[src/rtl/fetch_ctrl_pkg.sv]
// -----------------------------------------------------------------------------
// fetch_ctrl_pkg
// Shared definitions for the fetch-control slice:
//   - FSM state encodings (legacy 2-bit values kept stable for trace tools)
//   - redirect-target alignment mask and helper
// No ports (package).
// -----------------------------------------------------------------------------
package fetch_ctrl_pkg;

   localparam logic [1:0] FC_BOOT = 2'd0;
   localparam logic [1:0] FC_RUN  = 2'd1;
   localparam logic [1:0] FC_TRAP = 2'd2;

   // Instructions are word aligned; any set bit under this mask is a bad target.
   localparam logic [1:0] MISALIGN_MASK = 2'b11;

   function automatic logic is_misaligned(input logic [1:0] addr_lsb);
      return (addr_lsb & MISALIGN_MASK) != 2'b00;
   endfunction

endpackage

[src/rtl/fetch_ctrl_if.sv]
// -----------------------------------------------------------------------------
// fetch_ctrl_if
// Bundles the decode/execute request side and the fetch-unit command side of
// the fetch controller.
//   master : the controller (consumes stall/redirect/trap_clear, drives fetch_*)
//   slave  : the surrounding pipeline / fetch unit
// Signals:
//   stall, redirect, redirect_addr[XLEN], trap_clear          (to controller)
//   fetch_en, fetch_jmp, fetch_jmp_addr[XLEN], squash,
//   boot_done, exc_misaligned, exc_addr[XLEN], fetch_count[32] (from controller)
// -----------------------------------------------------------------------------
interface fetch_ctrl_if #(
   parameter int XLEN = 32
);
   logic            stall;
   logic            redirect;
   logic [XLEN-1:0] redirect_addr;
   logic            trap_clear;

   logic            fetch_en;
   logic            fetch_jmp;
   logic [XLEN-1:0] fetch_jmp_addr;
   logic            squash;
   logic            boot_done;
   logic            exc_misaligned;
   logic [XLEN-1:0] exc_addr;
   logic [31:0]     fetch_count;

   modport master (
      input  stall, redirect, redirect_addr, trap_clear,
      output fetch_en, fetch_jmp, fetch_jmp_addr, squash,
             boot_done, exc_misaligned, exc_addr, fetch_count
   );

   modport slave (
      output stall, redirect, redirect_addr, trap_clear,
      input  fetch_en, fetch_jmp, fetch_jmp_addr, squash,
             boot_done, exc_misaligned, exc_addr, fetch_count
   );
endinterface

[src/rtl/fetch_ctrl_squash_timer.sv]
// -----------------------------------------------------------------------------
// fetch_ctrl_squash_timer
// Down-counter that keeps the squash window open for a programmable number of
// cycles after each (re)load. A load while busy restarts the window.
// Ports:
//   clk       in  clock
//   rst_n     in  asynchronous active-low reset
//   load      in  restart the window this edge
//   load_val  in  window length in cycles
//   busy      out registered, high while the window is open
// -----------------------------------------------------------------------------
module fetch_ctrl_squash_timer #(
   parameter int SQUASH_CYCLES = 2
) (
   input  logic                                 clk,
   input  logic                                 rst_n,
   input  logic                                 load,
   input  logic [$clog2(SQUASH_CYCLES+1)-1:0]   load_val,
   output logic                                 busy
);

   localparam int CW = $clog2(SQUASH_CYCLES + 1);

   logic [CW-1:0] cnt_p1;
   logic          busy_p1;

   // busy is computed one edge ahead so the output comes straight off a flop
   // and still equals (cnt_p1 != 0).
   always_ff @(posedge clk or negedge rst_n) begin
      if (!rst_n) begin
         cnt_p1  <= '0;
         busy_p1 <= 1'b0;
      end else if (load) begin
         cnt_p1  <= load_val;
         busy_p1 <= (load_val != '0);
      end else if (cnt_p1 != '0) begin
         cnt_p1  <= cnt_p1 - CW'(1);
         busy_p1 <= (cnt_p1 > CW'(1));
      end else begin
         busy_p1 <= 1'b0;
      end
   end

   assign busy = busy_p1;

endmodule

[src/rtl/fetch_ctrl.sv]
// -----------------------------------------------------------------------------
// fetch_ctrl
// Sequences the instruction-fetch/PC stage: holds fetch off for BOOT_CYCLES
// after reset, gates per-cycle fetch enable on decode stall, forwards execute
// redirects to the fetch unit, squashes wrong-path instructions and traps
// misaligned redirect targets. All outputs are registered.
// Ports:
//   clk    in  clock, all state on posedge
//   rst_n  in  asynchronous active-low reset
//   bus    fetch_ctrl_if.master:
//            stall, redirect, redirect_addr, trap_clear          (inputs)
//            fetch_en, fetch_jmp, fetch_jmp_addr, squash,
//            boot_done, exc_misaligned, exc_addr, fetch_count    (outputs)
// -----------------------------------------------------------------------------
module fetch_ctrl
   import fetch_ctrl_pkg::*;
#(
   parameter int              XLEN          = 32,
   parameter int              BOOT_CYCLES   = 4,
   parameter int              SQUASH_CYCLES = 2,
   parameter logic [XLEN-1:0] TRAP_VEC      = XLEN'('h10)
) (
   input  logic        clk,
   input  logic        rst_n,
   fetch_ctrl_if.master bus
);

   localparam int BW  = $clog2(BOOT_CYCLES + 1);
   localparam int SQW = $clog2(SQUASH_CYCLES + 1);

   logic [1:0]      state_p1;
   logic [BW-1:0]   boot_cnt_p1;
   logic            fetch_en_p1;
   logic            fetch_jmp_p1;
   logic [XLEN-1:0] fetch_jmp_addr_p1;
   logic            boot_done_p1;
   logic            exc_p1;
   logic [XLEN-1:0] exc_addr_p1;
   logic [31:0]     fetch_count_p1;

   logic            sq_load;
   logic            sq_busy;

   // Any redirect accepted in RUN (aligned or trapping) and every trap exit
   // open a fresh squash window.
   always_comb begin
      sq_load = 1'b0;
      if (state_p1 == FC_RUN && bus.redirect)
         sq_load = 1'b1;
      if (state_p1 == FC_TRAP && bus.trap_clear)
         sq_load = 1'b1;
   end

   fetch_ctrl_squash_timer #(
      .SQUASH_CYCLES (SQUASH_CYCLES)
   ) u_squash_timer (
      .clk      (clk),
      .rst_n    (rst_n),
      .load     (sq_load),
      .load_val (SQW'(SQUASH_CYCLES)),
      .busy     (sq_busy)
   );

   // ---- input sample -> registered fetch command ----
   always_ff @(posedge clk or negedge rst_n) begin
      if (!rst_n) begin
         state_p1          <= FC_BOOT;
         boot_cnt_p1       <= '0;
         fetch_en_p1       <= 1'b0;
         fetch_jmp_p1      <= 1'b0;
         fetch_jmp_addr_p1 <= '0;
         boot_done_p1      <= 1'b0;
         exc_p1            <= 1'b0;
         exc_addr_p1       <= '0;
         fetch_count_p1    <= '0;
      end else begin
         // Counts cycles in which the fetch unit was enabled; wraps silently.
         if (fetch_en_p1)
            fetch_count_p1 <= fetch_count_p1 + 32'd1;

         case (state_p1)
            FC_BOOT: begin
               fetch_jmp_p1 <= 1'b0;
               if (boot_cnt_p1 == BW'(BOOT_CYCLES - 1)) begin
                  state_p1     <= FC_RUN;
                  boot_done_p1 <= 1'b1;
                  fetch_en_p1  <= 1'b1;
               end else begin
                  boot_cnt_p1  <= boot_cnt_p1 + BW'(1);
                  fetch_en_p1  <= 1'b0;
               end
            end

            FC_RUN: begin
               if (bus.redirect && is_misaligned(bus.redirect_addr[1:0])) begin
                  state_p1     <= FC_TRAP;
                  exc_p1       <= 1'b1;
                  exc_addr_p1  <= bus.redirect_addr;
                  fetch_en_p1  <= 1'b0;
                  fetch_jmp_p1 <= 1'b0;
               end else if (bus.redirect) begin
                  // Redirect beats stall: the instruction held in decode is
                  // wrong-path and gets squashed regardless.
                  fetch_en_p1       <= 1'b1;
                  fetch_jmp_p1      <= 1'b1;
                  fetch_jmp_addr_p1 <= bus.redirect_addr;
               end else begin
                  fetch_en_p1  <= !bus.stall;
                  fetch_jmp_p1 <= 1'b0;
               end
            end

            FC_TRAP: begin
               if (bus.trap_clear) begin
                  state_p1          <= FC_RUN;
                  exc_p1            <= 1'b0;
                  fetch_en_p1       <= 1'b1;
                  fetch_jmp_p1      <= 1'b1;
                  fetch_jmp_addr_p1 <= TRAP_VEC;
               end else begin
                  fetch_en_p1  <= 1'b0;
                  fetch_jmp_p1 <= 1'b0;
               end
            end

            default: begin
               // Unused encoding: fall back to a clean boot sequence.
               state_p1     <= FC_BOOT;
               boot_cnt_p1  <= '0;
               fetch_en_p1  <= 1'b0;
               fetch_jmp_p1 <= 1'b0;
            end
         endcase
      end
   end

   assign bus.fetch_en       = fetch_en_p1;
   assign bus.fetch_jmp      = fetch_jmp_p1;
   assign bus.fetch_jmp_addr = fetch_jmp_addr_p1;
   assign bus.squash         = sq_busy;
   assign bus.boot_done      = boot_done_p1;
   assign bus.exc_misaligned = exc_p1;
   assign bus.exc_addr       = exc_addr_p1;
   assign bus.fetch_count    = fetch_count_p1;

endmodule
[src/flat_wrapper.sv]
// flat-port wrapper written by rule: the top's interface ports become plain ports
module fetch_ctrl_flat import fetch_ctrl_pkg::*;
#(
   parameter int              XLEN          = 32,
   parameter int              BOOT_CYCLES   = 4,
   parameter int              SQUASH_CYCLES = 2,
   parameter logic [XLEN-1:0] TRAP_VEC      = XLEN'('h10)
)
  (clk, rst_n, bus_stall, bus_redirect, bus_redirect_addr, bus_trap_clear, bus_fetch_en, bus_fetch_jmp, bus_fetch_jmp_addr, bus_squash, bus_boot_done, bus_exc_misaligned, bus_exc_addr, bus_fetch_count);
  fetch_ctrl_if #(.XLEN(XLEN)) bus_i ();
  input  logic clk;
  input  logic rst_n;
  input wire logic [$bits(bus_i.stall)-1:0] bus_stall;
  input wire logic [$bits(bus_i.redirect)-1:0] bus_redirect;
  input wire logic [$bits(bus_i.redirect_addr)-1:0] bus_redirect_addr;
  input wire logic [$bits(bus_i.trap_clear)-1:0] bus_trap_clear;
  output wire logic [$bits(bus_i.fetch_en)-1:0] bus_fetch_en;
  output wire logic [$bits(bus_i.fetch_jmp)-1:0] bus_fetch_jmp;
  output wire logic [$bits(bus_i.fetch_jmp_addr)-1:0] bus_fetch_jmp_addr;
  output wire logic [$bits(bus_i.squash)-1:0] bus_squash;
  output wire logic [$bits(bus_i.boot_done)-1:0] bus_boot_done;
  output wire logic [$bits(bus_i.exc_misaligned)-1:0] bus_exc_misaligned;
  output wire logic [$bits(bus_i.exc_addr)-1:0] bus_exc_addr;
  output wire logic [$bits(bus_i.fetch_count)-1:0] bus_fetch_count;
  assign bus_i.stall = bus_stall;
  assign bus_i.redirect = bus_redirect;
  assign bus_i.redirect_addr = bus_redirect_addr;
  assign bus_i.trap_clear = bus_trap_clear;
  assign bus_fetch_en = bus_i.fetch_en;
  assign bus_fetch_jmp = bus_i.fetch_jmp;
  assign bus_fetch_jmp_addr = bus_i.fetch_jmp_addr;
  assign bus_squash = bus_i.squash;
  assign bus_boot_done = bus_i.boot_done;
  assign bus_exc_misaligned = bus_i.exc_misaligned;
  assign bus_exc_addr = bus_i.exc_addr;
  assign bus_fetch_count = bus_i.fetch_count;
  fetch_ctrl #(.XLEN(XLEN), .BOOT_CYCLES(BOOT_CYCLES), .SQUASH_CYCLES(SQUASH_CYCLES), .TRAP_VEC(TRAP_VEC)) u_core (.clk(clk), .rst_n(rst_n), .bus(bus_i));
endmodule
[config.mk]
export PLATFORM = asap7
export DESIGN_NAME = fetch_ctrl_flat
export DESIGN_NICKNAME = d
export VERILOG_FILES = /design/src/rtl/fetch_ctrl_pkg.sv /design/src/rtl/fetch_ctrl_if.sv /design/src/rtl/fetch_ctrl_squash_timer.sv /design/src/rtl/fetch_ctrl.sv /design/src/flat_wrapper.sv
export SDC_FILE = /design/constraint.sdc
export NUM_CORES = 1
export LEC_CHECK = 0
export BUFFER_PORTS_ARGS = -buffer_cell BUFx2_ASAP7_75t_R
export CORE_UTILIZATION = 49
export CORNER = BC
export DETAILED_ROUTE_END_ITERATION = 16
export GPL_ROUTABILITY_DRIVEN = 1
export PLACE_DENSITY = 0.87
export SLEW_MARGIN = 10
export SYNTH_ARGS = -nofsm -noshare
export SYNTH_HDL_FRONTEND = slang
export SYNTH_SLANG_ARGS = --single-unit
[constraint.sdc]
# times in ps, capacitances in fF
create_clock -name clk -period 210 [get_ports clk]
set_input_delay 21 -clock clk [delete_from_list [all_inputs] [get_ports clk]]
set_output_delay 21 -clock clk [all_outputs]
set_load 0.5 [all_outputs]
# Word level (Yosys, flattened, before mapping)
# Cells that the tools add are included.
[op_classes]
add_sub_neg = 3
n_lt_le_gt_ge = 1
eq_ne = 9
n_mux = 27
bitwise = 1
n_reduce_logical = 16
[ops]
columns = ["operator", "n"]
rows = [
  ["$mux W32", 3],
  ["$pmux W32 S2", 1],
  ["$add A32 B1 Y32 const B", 1],
  ["$mux W1", 12],
  ["$mux W2", 5],
  ["$ne A2 B2 Y1 const B", 5],
  ["$reduce_bool A2 Y1", 4],
  ["$pmux W2 S3", 1],
  ["$pmux W3 S2", 1],
  ["$reduce_and A2 Y1", 3],
  ["$reduce_and A3 Y1", 2],
  ["$pmux W1 S2", 2],
  ["$reduce_and A4 Y1", 1],
  ["$add A3 B1 Y3 const B", 1],
  ["$eq A3 B2 Y1 const B", 1],
  ["$logic_and A1 B1 Y1", 3],
  ["$mux W3", 1],
  ["$pmux W1 S3", 1],
  ["$eq A2 B1 Y1 const B", 1],
  ["$eq A2 B2 Y1 const B", 1],
  ["$gt A2 B1 Y1 const B", 1],
  ["$logic_not A2 Y1", 1],
  ["$ne A2 B1 Y1 const B", 1],
  ["$reduce_or A2 Y1", 1],
  ["3 further kinds", 3],
]
[totals]
reg_bits = 108
elab_cells = 68

# Depth between registers and ports, before layout
# Gate-level depths: netlist of the first run.
[depth]
word_depth = 5
depth_mapped = 7
depth_no_buf = 4

# By module
# Synthesis of the first run repeated with hierarchy kept, for this count alone.
[unflattened]
hier_cells = 481
hier_area_um2 = 71.675
[by_module_without_submodules]
columns = ["module", "instances", "cells_per_inst", "area_per_inst_um2"]
rows = [
  ["fetch_ctrl", 1, 468, 69.736],
  ["fetch_ctrl_squash_timer", 1, 13, 1.939],
]

# Worst setup path before layout of the first run
# OpenSTA, ideal clock, no wires.
[synth_timing]
kind = "register to register"
startpoint = "register u_core.fetch_en_p1 (netlist: u_core.bus.fetch_en)"
endpoint = "register u_core.fetch_count_p1[23] (netlist: u_core.bus.fetch_count[23])"
setup_ps = 15.2
arrival_ps = 194.9
required_ps = 194.8
path_slack_ps = -0.1
path_stages_with_launch = 7
path_buffers = 2
cell_sequence = "DFFASRHQNx1 OR5x1 BUFx3 OR4x2 BUFx6f OR3x4 AOI21x1"
[synth_lines]
columns = ["element", "line_no", "rtl"]
rows = [
  ["from (decl)", "fetch_ctrl.sv:33", "logic fetch_en_p1;"],
  ["from (signal assigned)", "fetch_ctrl.sv:108", "fetch_en_p1 <= !bus.stall;"],
  ["to (signal assigned)", "fetch_ctrl.sv:79", "fetch_count_p1 <= fetch_count_p1 + 32'd1;"],
  ["to (decl)", "fetch_ctrl.sv:39", "logic [31:0] fetch_count_p1;"],
]

# Worst setup path after layout of the first run
[layout_timing]
startpoint = "register u_core.fetch_count_p1[5] (netlist: u_core.bus.fetch_count[5])"
endpoint = "register u_core.fetch_count_p1[16] (netlist: u_core.bus.fetch_count[16])"
[layout_via]
elab_chain_len = 1
[layout_lines]
columns = ["element", "line_no"]
rows = [
  ["$add A32 B1 Y32", "fetch_ctrl.sv:79"],
]
# No other way between the ends.
# A chain may end at the register's enable or synchronous reset.

==> qor.yml, run 1 <==
outcome:
  status: "complete, no violations"
global_route:
  grt.m3_usage_pct: 22.33
  m4_usage_pct: 4.615
  grt_pass1_vias: 5523
  use_m2_pct: 20.86
  grt_usage_pct: 10.49
  grt_pass1_wl_um: 2635
  busiest_layer: "M3"
  grt_overflow_total: 0
  grt_max_degree: 36
floorplanning:
  die_w_um: 13.99
  io_pins: 138
  die-area_um2: 195.8
  rows: 44
  die_y_um: 13.99
  initial_core_util_pct: 49.71
  core_area_um2: 141.8
timing:
  setup_viol: 0
  fin_crit_sh_pct: 99.52
  post-route-min-period_ps: 209.0
  finClkSkew_ps: 4.146
  worst_slew_pin_slew_ps: 65.73
  max_freq_ghz: 4.785
  tns_ps: 0
  max_slew_margin_pct: 79.46
  rsz0062_at_grt: "yes"
  drv_slew: 0
  hold_viol: 0
cells_and_area:
  fin_util_pct: 68.34
  syn_to_final_growth_pct: 37.46
  layout-drive-gt1-share_pct: 43.11
  layout.nets: 837
  fin_area_um2: 96.88
  insertedDiodeCount: 0
routing:
  drtAntennaViolNets: 0
  wirelength_um: 1648
  vias: 5606
  first_pass_iters: 4
  wire_per_inst_um: 1.845
  viasPerCell: 6.278
  drc: 0
  dr.first_iter.drc_count: 122
run:
  cap_viol_max_count: 0
worst_setup_path:
  startpoint_type: "flip-flop"
  regToRegStartpoint: "u_core.bus.fetch_count[5]"
  cp-startpoint: "u_core.bus.fetch_count[5]"
  cp_max_fo: 6
  crit_required_ps: 247
  crit_type: "reg2reg"
  worst_ep_arrival_time_ps: 246
  worst_path_largest_cell_delay_ps: 47
  end_kind: "flip-flop"
  path_cells: "OR5x1 > OR4x2 > OR3x4 > XNOR2x2"
  cpMaxStageDelayCell: "OR5x1"
synthesis:
  synth_comb_area_leader: "compound AO/OA/AOI/OAI gates"
  yosys_warnings: 1
  ys_seq_elements: 108
  yosys.area_share.xor_xnor_pct: 4.158
  synth_fa_ha_area_share_pct: 0.1862
  synth_top_cell_by_area: "DFFASRHQNx1"
  synth_area_leaders: "DFFASRHQNx1 (58%), INVx1 (6.9%), OA21x2 (5.4%), AO32x1 (4.8%), NAND2x1 (4.0%)"
  avgSynthCellArea_um2: 0.1552
  synth_compound_area_share_pct: 14.25
  ys_seq_area_share_pct: 58.09
  synthCells: 454
  yosys.area_share.simple_pct: 13.94
  synth_top_cell_area_share_pct: 58.09
  synth.distinct_cells: 30
  syn_area_um2: 70.48
clock_network:
  cts_tree: "built"
  cts_buffers: 9
  htreeDepth: 3
  cts_root_buf: "BUFx4"
  clkTransAtPathRegs_ps: 23
  clk_latency_ps: 51
  clockBufferDepth: 2
  cts_sinks: 108
power_and_ir_drop:
  p_per_area_nw_per_um2: 28800
  p_int_w: 0.001843
  power_frac_clock_pct: 15.1
  share_seq_of_total_power_pct: 42.7
  comb_power_share_pct: 42.1
  finalPower_w: 0.002790
  switching_share_pct: 33.95
  peakVddDrop_mv: 7.916
  switchingPower_w: 0.0009472
  p_leak_nw: 47.58
placement:
  gp_congestion: 0.5706
  place_area_um2: 89.43
  dp_hpwl_um: 1187
  port_buffers: 137
worst_hold_path:
  min_from: "bus_redirect"
  holdCritPathClass: "in2reg"
state kept, by name, indices dropped and copies added (netlist names), 2 cells and up:
register                      count
u_core.bus.fetch_count           32
u_core.u_squash_timer.cnt_p1      2
u_core.bus.exc_addr              32
u_core.bus.fetch_jmp_addr        32
u_core.state_p1                   2
u_core.boot_cnt_p1                3
cell families (layout without fill, tap and decap cells):
kind of cell               after synthesis  count (layout)
adders and majority gates                1               1
other                                    1             108
AOI/OAI and AO/OA                       92              92
xor gates and xnor gates                18              18
buffers and inverters                  133             376
and+or+nand+nor                        101             102
DFF                                    108             108
power groups by stage:
stage | sequential, W | clock (W) | combinational (W)
2_1_floorplan | 0.00120 | 0 | 0.000706
3_3_place_gp | 0.00120 | 0 | 0.00111
3_5_place_dp | 0.00121 | 0 | 0.00113
4_1_cts | 0.00119 | 0.000423 | 0.00117
5_1_grt | 0.00121 | 0.000444 | 0.00123
6_report | 0.00119 | 0.000422 | 0.00118
layer usage:
| metal | wire, um | vias to the layer above |
|---|---|---|
| M4 | 239 | 77 |
| M2 | 496 | 2977 |
| M7 | 0 | - |
| M6 | 0 | 0 |
| M5 | 67 | 0 |
| M3 | 844 | 496 |
| M1 | - | 2056 |
layout make-up:
type,instances,area [um2]
multi-input combinational,213,23.05
clock buffer,10,1.094
tie,108,4.724
fill,622,44.89
clock inverter,6,0.7727
sequential,108,40.94
tap,88,2.566
timing repair buffer,249,18.88
inverter,111,4.855
worst paths after layout:
path                                                    to  slack [ps]  depth (start not counted)
hold reg to reg            u_core.u_squash_timer.cnt_p1[1]          34                          1
setup reg to reg                u_core.bus.fetch_count[16]           1                          4
min in group asynchronous     u_core.bus.fetch_jmp_addr[6]           6                          4
setup / recovery                u_core.bus.fetch_count[16]           1                          4
max in group asynchronous     u_core.bus.fetch_jmp_addr[3]         147                          5
hold / removal                u_core.bus.fetch_jmp_addr[4]           4                          3
metrics by stage:
stage	worst slack [ps]	hold slack, ps	cells
4_1_cts	2.875	1.582	892
2_1_floorplan	1.097	4.097	561
6_report	1.012	3.966	893
5_1_grt	-0.2765	2.150	893
3_5_place_dp	-0.4204	37.27	801
3_3_place_gp	3.454	37.43	801
worst max-delay path: cells and delay by family (launching register included):
kind / cells / cell delay, ps
xor+xnor: 1 / 21
simple gates: 3 / 127
flops: 1 / 46
cells in the final DEF, fill, tap and decap left out:
master and n:
BUFx2 211, INVx1 111, DFFASRHQNx1 108, TIEHIx1 108
OA21x2 37, BUFx3 35, NAND2x1 32, AO32x1 29
OR4x1 15, XNOR2x2 14, OR3x1 11, BUFx4 9
AOI21x1 8, AO21x1 7, OR4x2 7, OR2x2 7
NOR2x1 6, AND2x2 6, OR5x1 6, OAI21x1 5
OA211x2 4, OR3x4 4, AND3x1 3, NOR3x1 3
XNOR2x1 3, BUFx6f 3, AND4x1 2, INVx5 2
INVx4 2, AOI22x1 1, MAJx2 1, OA22x2 1
XOR2x2 1, BUFx8 1, CKINVDCx5p33 1, INVx3 1
cell usage after synthesis:
cell,count
TIEHIx1,1
NOR3x1,3
AND2x2,6
OR4x1,15
OR3x1,11
BUFx3,2
OA22x2,1
AO32x1,29
OR5x1,6
AND3x1,3
OR4x2,6
AOI21x1,8
BUFx6f,1
AO21x1,7
OA21x2,37
MAJx2,1
NOR2x1,6
INVx1,111
XOR2x2,1
XNOR2x2,14
AND4x1,2
OA211x2,4
BUFx2,19
DFFASRHQNx1,108
OR3x4,4
XNOR2x1,3
OR2x2,7
OAI21x1,5
AOI22x1,1
NAND2x1,32
what timing repair did:
| action | CTS | global route |
|---|---|---|
| setup buffers | 0 | 1 |
| hold buffers | 74 | 0 |
| pin swaps | 1 | 2 |
| endpoints found under the setup margin | 3 | 2 |
| resized for setup | 0 | 0 |
| endpoints found under the hold margin | 92 | 0 |
| gates cloned | 1 | 0 |
Power figures use the tool's default switching activity.
==> run 2, diff against run 1 <==
Settings changed: HOLD_SLACK_MARGIN from default to 12.0.
==> qor.yml, run 2 (synthesis gave the netlist of run 1 again) <==
worst_setup_path:
  cpMaxStageDelayCell: "OR5x1"  # unchanged
  cp_max_fo: 6  # unchanged
  end_kind: "flip-flop"  # unchanged
  crit_required_ps: 248  # was 247 ps
  regToRegStartpoint: "u_core.bus.fetch_count[5]"  # unchanged
  r2r-end: "u_core.bus.fetch_count[30]"  # was u_core.bus.fetch_count[16]
  startpoint_type: "flip-flop"  # unchanged
  crit_type: "reg2reg"  # unchanged
  r2r_slack_ps: 1  # about the same
  rr_worst_depth: 5  # was 4
  worst_path_largest_cell_delay_ps: 47  # about the same
  worst_ep_arrival_time_ps: 247  # was 246 ps
  path_cells: "OR5x1 > OR4x2 > BUFx3 > OR4x1 > XNOR2x1"  # was OR5x1 > OR4x2 > OR3x4 > XNOR2x2
clock_network:
  htreeDepth: 3  # unchanged
  clk_latency_ps: 51  # about the same
  clkTransAtPathRegs_ps: 23  # about the same
  clockBufferDepth: 2  # unchanged
  cts_tree: "built"  # unchanged
  cts_resized: 0  # unchanged
  cts_root_buf: "BUFx4"  # unchanged
  cts_sinks: 108  # unchanged
  cts_buffers: 9  # unchanged
timing:
  setup_viol: 0  # unchanged
  worst_slew_pin_slew_ps: 89.19  # was 65.73 ps
  max_freq_ghz: 4.791  # was 4.785 GHz
  fin_crit_sh_pct: 99.39  # was 99.52%
  hold_viol: 0  # unchanged
  max_slew_margin_pct: 72.13  # was 79.46%
  post-route-min-period_ps: 208.7  # was 209.0 ps
  rsz0062_at_grt: "yes"  # unchanged
  finClkSkew_ps: 4.057  # was 4.146 ps
  drv_slew: 0  # unchanged
power_and_ir_drop:
  power_frac_clock_pct: 14.3  # was 15.1%
  share_seq_of_total_power_pct: 40.4  # was 42.7%
  p_leak_nw: 50.76  # was 47.58 nW
  p_per_area_nw_per_um2: 29070  # was 28800 nW/um2
  switchingPower_w: 0.001005  # was 0.0009472 W
  switching_share_pct: 33.98  # was 33.95%
  peakVddDrop_mv: 7.904  # was 7.916 mV
  p_int_w: 0.001952  # was 0.001843 W
  comb_power_share_pct: 45.2  # was 42.1%
routing:
  drc: 0  # unchanged
  wire_per_inst_um: 1.870  # was 1.845 um
  drtAntennaViolNets: 0  # unchanged
  viasPerCell: 6.319  # was 6.278
  vias: 6060  # was 5606
  wirelength_um: 1793  # was 1648 um
  first_pass_iters: 4  # unchanged
  dr.first_iter.drc_count: 187  # was 122
global_route:
  grt_usage_pct: 11.48  # was 10.49%
  grt_pass1_wl_um: 2876  # was 2635 um
  grt_max_degree: 36  # unchanged
  grt_pass1_vias: 5969  # was 5523
  grt_overflow_total: 0  # unchanged
outcome:
  status: "complete, no violations"  # unchanged
cells_and_area:
  layout-drive-gt1-share_pct: 47.42  # was 43.11%
  fillers: 592  # was 622
  insertedDiodeCount: 0  # unchanged
  final_cell_mix: "BUFx2 (277), INVx1 (111), DFFASRHQNx1 (108), TIEHIx1 (108), OA21x2 (37)"  # was BUFx2 (211), INVx1 (111), DFFASRHQNx1 (108), TIEHIx1 (108), OA21x2 (37)
  fin_util_pct: 71.73  # was 68.34%
  syn_to_final_growth_pct: 44.29  # was 37.46%
  fin_area_um2: 101.7  # was 96.88 um2
  layout_commonest_cell: "BUFx2"  # unchanged
  layout.nets: 903  # was 837
floorplanning:
  die-area_um2: 195.8  # unchanged
  rows: 44  # unchanged
  die_y_um: 13.99  # unchanged
  core_area_um2: 141.8  # unchanged
  initial_core_util_pct: 49.71  # unchanged
  io_pins: 138  # unchanged
  die_w_um: 13.99  # unchanged
placement:
  gp_congestion: 0.5706  # unchanged
  place_area_um2: 89.43  # unchanged
  dp_hpwl_um: 1187  # unchanged
  port_buffers: 137  # unchanged
worst_hold_path:
  worstHoldEndpoint: "u_core.bus.fetch_jmp_addr[4]"  # unchanged
  holdPathStages: 4  # was 3
  holdCritPathClass: "in2reg"  # unchanged
  min_from: "bus_redirect"  # unchanged
run:
  cap_viol_max_count: 0  # unchanged
run 2: cell types whose count changed in the layout (fill, tap and decap cells not counted):
cell	delta
BUFx2	+66
run 2: what timing repair did:
item	4_1_cts	5_1_grt
endpoints found under the setup margin	3	2
setup buffers	0	1
endpoints found under the hold margin	94	0
hold buffers	140	0
pin swaps	1	2
cloned	1	0
run 2: metal layers:
layer  vias to the layer above  wire (um)  GRT usage (%)
M1                        2187          -              -
M2                        3201        527          22.57
M3                         579        930          24.94
M4                          93        262          4.594
M5                           0         72          3.947
M6                           0          0              0
M7                           -          0              0
run 2: power by group through the flow:
stage | Sequential, W | Combinational [W] | Clock (W)
final | 0.00120 | 0.00134 | 0.000424
after floorplan | 0.00120 | 0.000706 | 0
after global placement | 0.00120 | 0.00111 | 0
after global routing | 0.00121 | 0.00140 | 0.000445
after detailed placement | 0.00121 | 0.00113 | 0
after CTS | 0.00119 | 0.00131 | 0.000423
run 2: worst max-delay path by stage:
stage                         startpoint                         end
6_report       u_core.bus.fetch_count[5]  u_core.bus.fetch_count[30]
5_1_grt        u_core.bus.fetch_count[5]  u_core.bus.fetch_count[30]
4_1_cts        u_core.bus.fetch_count[8]  u_core.bus.fetch_count[30]
3_5_place_dp   u_core.bus.fetch_count[8]  u_core.bus.fetch_count[30]
3_3_place_gp   u_core.bus.fetch_count[9]  u_core.bus.fetch_count[16]
2_1_floorplan        u_core.bus.fetch_en  u_core.bus.fetch_count[23]
run 2: worst max-delay path, delay by kind of cell, from the launching register on:
family        cells  cell delay, ps
flops             1              46
xor+xnor          1              10
simple gates      3             119
buf+inv           1              18
run 2: per-stage QoR:
stage | setup slack, ps | total power, W | TNS (ps) | hold slack (ps) | std cells
finish | 1.282 | 0.002956 | 0 | 15.70 | 959
CTS | 2.875 | 0.002922 | 0 | 13.71 | 958
global route | -0.7395 | 0.003049 | -0.7395 | 13.87 | 959
global placement | 3.454 | 0.002315 | 0 | 37.43 | 801
detailed placement | -0.4204 | 0.002340 | -0.4204 | 37.27 | 801
floorplan | 1.097 | 0.001906 | 0 | 4.097 | 561
run 2: layout make-up:
class	instances	area, um2	share of cell area, %
Inverter	111	4.855	4.774
Tie cell	108	4.724	4.645
Clock inverter	6	0.7727	0.7599
Clock buffer	10	1.094	1.075
Sequential cell	108	40.94	40.26
Timing Repair Buffer	315	23.69	23.30
Multi-Input combinational cell	213	23.05	22.67
Tap cell	88	2.566	2.523
==> run 3, diff against run 2 <==
Settings changed: CTS_CLUSTER_SIZE from default to 12.
Clock period 210 ps to 192 ps, I/O delays scaled along.
==> qor.yml, run 3 (synthesis gave the netlist of run 1 again) <==
outcome:
  status: "finished with violations"  # was complete, no violations
  violations: "setup timing"
worst_hold_path:
  min_from: "bus_redirect_addr[22]"  # was bus_redirect
  holdCritPathClass: "in2reg"  # unchanged
  holdPathStages: 5  # was 4
  worstHoldEndpoint: "u_core.bus.exc_addr[22]"  # was u_core.bus.fetch_jmp_addr[4]
timing:
  max_slew_margin_pct: 75.20  # was 72.13%
  finClkSkew_ps: 3.694  # was 4.057 ps
  post-route-min-period_ps: 202.5  # was 208.7 ps
  whs_ps: 18.10  # was 15.70 ps
  worst_slack_ps: -10.48  # was 1.282 ps
  worst_slew_pin_slew_ps: 79.35  # was 89.19 ps
  hold_viol: 0  # unchanged
  setup_viol: 11  # was 0
  rsz0062_at_grt: "yes"  # unchanged
  max_freq_ghz: 4.939  # was 4.791 GHz
  fin_crit_sh_pct: 105.5  # was 99.39%
  drv_slew: 0  # unchanged
global_route:
  busiest_layer: "M3"  # unchanged
  grt_pass1_vias: 5967  # was 5969
  grt.m3_usage_pct: 24.45  # was 24.94%
  grt_usage_pct: 11.55  # was 11.48%
  m4_usage_pct: 4.533  # was 4.594%
  grt_max_degree: 31  # was 36
  grt_pass1_wl_um: 2880  # was 2876 um
  grt_overflow_total: 0  # unchanged
  use_m2_pct: 22.62  # was 22.57%
power_and_ir_drop:
  p_per_area_nw_per_um2: 31190  # was 29070 nW/um2
  p_int_w: 0.002103  # was 0.001952 W
  p_leak_nw: 51.66  # was 50.76 nW
  finalPower_w: 0.003164  # was 0.002956 W
  power_frac_clock_pct: 14.6  # was 14.3%
  switching_share_pct: 33.52  # was 33.98%
  comb_power_share_pct: 44.1  # was 45.2%
  switchingPower_w: 0.001060  # was 0.001005 W
  peakVddDrop_mv: 7.246  # was 7.904 mV
  share_seq_of_total_power_pct: 41.4  # was 40.4%
worst_setup_path:
  startpoint_type: "flip-flop"  # unchanged
  worst_ep_arrival_time_ps: 240  # was 247 ps
  r2r-end: "u_core.bus.fetch_count[16]"  # was u_core.bus.fetch_count[30]
  crit_required_ps: 230  # was 248 ps
  crit_type: "reg2reg"  # unchanged
  critical-path-top-delay-family: "simple AND/OR/NAND/NOR gates"  # unchanged
  path_cells: "OR5x1 > OR4x2 > OR3x4 > XNOR2x2"  # was OR5x1 > OR4x2 > BUFx3 > OR4x1 > XNOR2x1
  end_kind: "flip-flop"  # unchanged
  cp_num_buf_inv: 0  # was 1
  cpMaxStageDelayCell: "DFFASRHQNx1"  # was OR5x1
  r2r_slack_ps: -10  # was 1 ps
  worst_path_largest_cell_delay_ps: 45  # was 47 ps
  rr_worst_depth: 4  # was 5
  cp_max_fo: 5  # was 6
  regToRegStartpoint: "u_core.bus.fetch_count[5]"  # unchanged
routing:
  drc: 0  # unchanged
  first_pass_iters: 4  # unchanged
  viasPerCell: 6.301  # was 6.319
  dr.first_iter.drc_count: 198  # was 187
  wire_per_inst_um: 1.888  # was 1.870 um
  vias: 6011  # was 6060
  wirelength_um: 1801  # was 1793 um
  drtAntennaViolNets: 0  # unchanged
cells_and_area:
  layout.cells.non_filler: 954  # was 959
  final_cell_mix: "BUFx2 (261), INVx1 (109), DFFASRHQNx1 (108), TIEHIx1 (108), BUFx3 (44)"  # was BUFx2 (277), INVx1 (111), DFFASRHQNx1 (108), TIEHIx1 (108), OA21x2 (37)
  fillers: 594  # was 592
  layout_commonest_cell: "BUFx2"  # unchanged
  layout-drive-gt1-share_pct: 47.34  # was 47.42%
  insertedDiodeCount: 0  # unchanged
  fin_area_um2: 101.4  # was 101.7 um2
  syn_to_final_growth_pct: 43.94  # was 44.29%
  layout.nets: 898  # was 903
placement:
  place_ws_ps: -14.53  # was -0.4204 ps
  place_area_um2: 89.99  # was 89.43 um2
  placed_cells: 806  # was 801
  dp_hpwl_um: 1186  # was 1187 um
  gp_congestion: 0.5769  # was 0.5706
  port_buffers: 137  # unchanged
floorplanning:
  die_y_um: 13.99  # unchanged
  initial_core_util_pct: 49.71  # unchanged
  core_area_um2: 141.8  # unchanged
  die-area_um2: 195.8  # unchanged
  io_pins: 138  # unchanged
  die_w_um: 13.99  # unchanged
  rows: 44  # unchanged
clock_network:
  clkTransAtPathRegs_ps: 23  # about the same
  clk_latency_ps: 50  # was 51 ps
  clockBufferDepth: 2  # unchanged
  cts_sinks: 108  # unchanged
  htreeDepth: 3  # unchanged
  cts_root_buf: "BUFx4"  # unchanged
  cts_tree: "built"  # unchanged
  cts_buffers: 9  # unchanged
run:
  cap_viol_max_count: 0  # unchanged
-- run 3: cell count changes in the layout (fill, tap and decap cells not counted), moves of 2 or more --
| cell | previous run | this run |
|---|---|---|
| BUFx6f | 3 | 5 |
| BUFx2 | 277 | 261 |
| INVx3 | 1 | 3 |
| BUFx3 | 35 | 44 |
| INVx2 | 0 | 2 |
| INVx1 | 111 | 109 |
-- run 3: worst register-to-register path, stage by stage (launching register included) --
cell         delay, ps
DFFASRHQNx1         45
OR5x1               45
OR4x2               42
OR3x4               37
XNOR2x2             21
-- run 3: routing by layer --
layer	vias up	part of all wire [%]	wire length [um]
M1	2177	-	-
M2	3172	30	536
M3	548	51	918
M4	114	14	244
M5	0	5.6	101
M6	0	0	0
M7	-	0	0
-- run 3: worst max path at each step --
stage	startpoint	to	slack (ps)	cells after the start
after floorplan	u_core.bus.fetch_en	u_core.bus.fetch_count[23]	-17	6
after global placement	u_core.bus.fetch_count[9]	u_core.bus.fetch_count[16]	-12	4
after detailed placement	u_core.bus.fetch_count[9]	u_core.bus.fetch_count[30]	-15	5
after CTS	u_core.bus.fetch_count[9]	u_core.bus.fetch_count[16]	-13	4
after global routing	u_core.bus.fetch_count[5]	u_core.bus.fetch_count[16]	-13	4
final	u_core.bus.fetch_count[5]	u_core.bus.fetch_count[16]	-10	4
-- run 3: layout make-up --
cell class              count  area (um2)  area share (%)
tie cells                 108       4.724           4.656
inverters                 111       4.884           4.815
flip-flops and latches    108       40.94           40.36
multi-input cells         213       23.05           22.72
well taps                  88       2.566           2.529
clock inverters             5      0.4082          0.4024
repair buffers            310       23.61           23.27
clock buffers              11       1.268           1.250
-- run 3: stage by stage --
stage                     setup TNS, ps  util [%]
final                            -56.28     71.55
after floorplan                  -91.88         -
after detailed placement         -80.91     63.47
after CTS                        -65.54     71.16
after global routing             -111.7     71.55
after global placement           -59.20     63.47
-- run 3: power groups by stage --
stage	combinational, W	clock (W)	sequential [W]
after detailed placement	0.00124	0	0.00132
after floorplan	0.000772	0	0.00131
after CTS	0.00137	0.000465	0.00130
after global routing	0.00146	0.000486	0.00132
final	0.00139	0.000461	0.00131
after global placement	0.00122	0	0.00132
-- run 3: timing repair --
item                                    in CTS  in global routing
cloned                                       1                  0
resized for setup                            0                  2
setup buffers                                1                  6
endpoints found under the setup margin      12                 47
pin swaps                                   12                 12
hold endpoints to repair                    90                  0
hold buffers                               124                  0
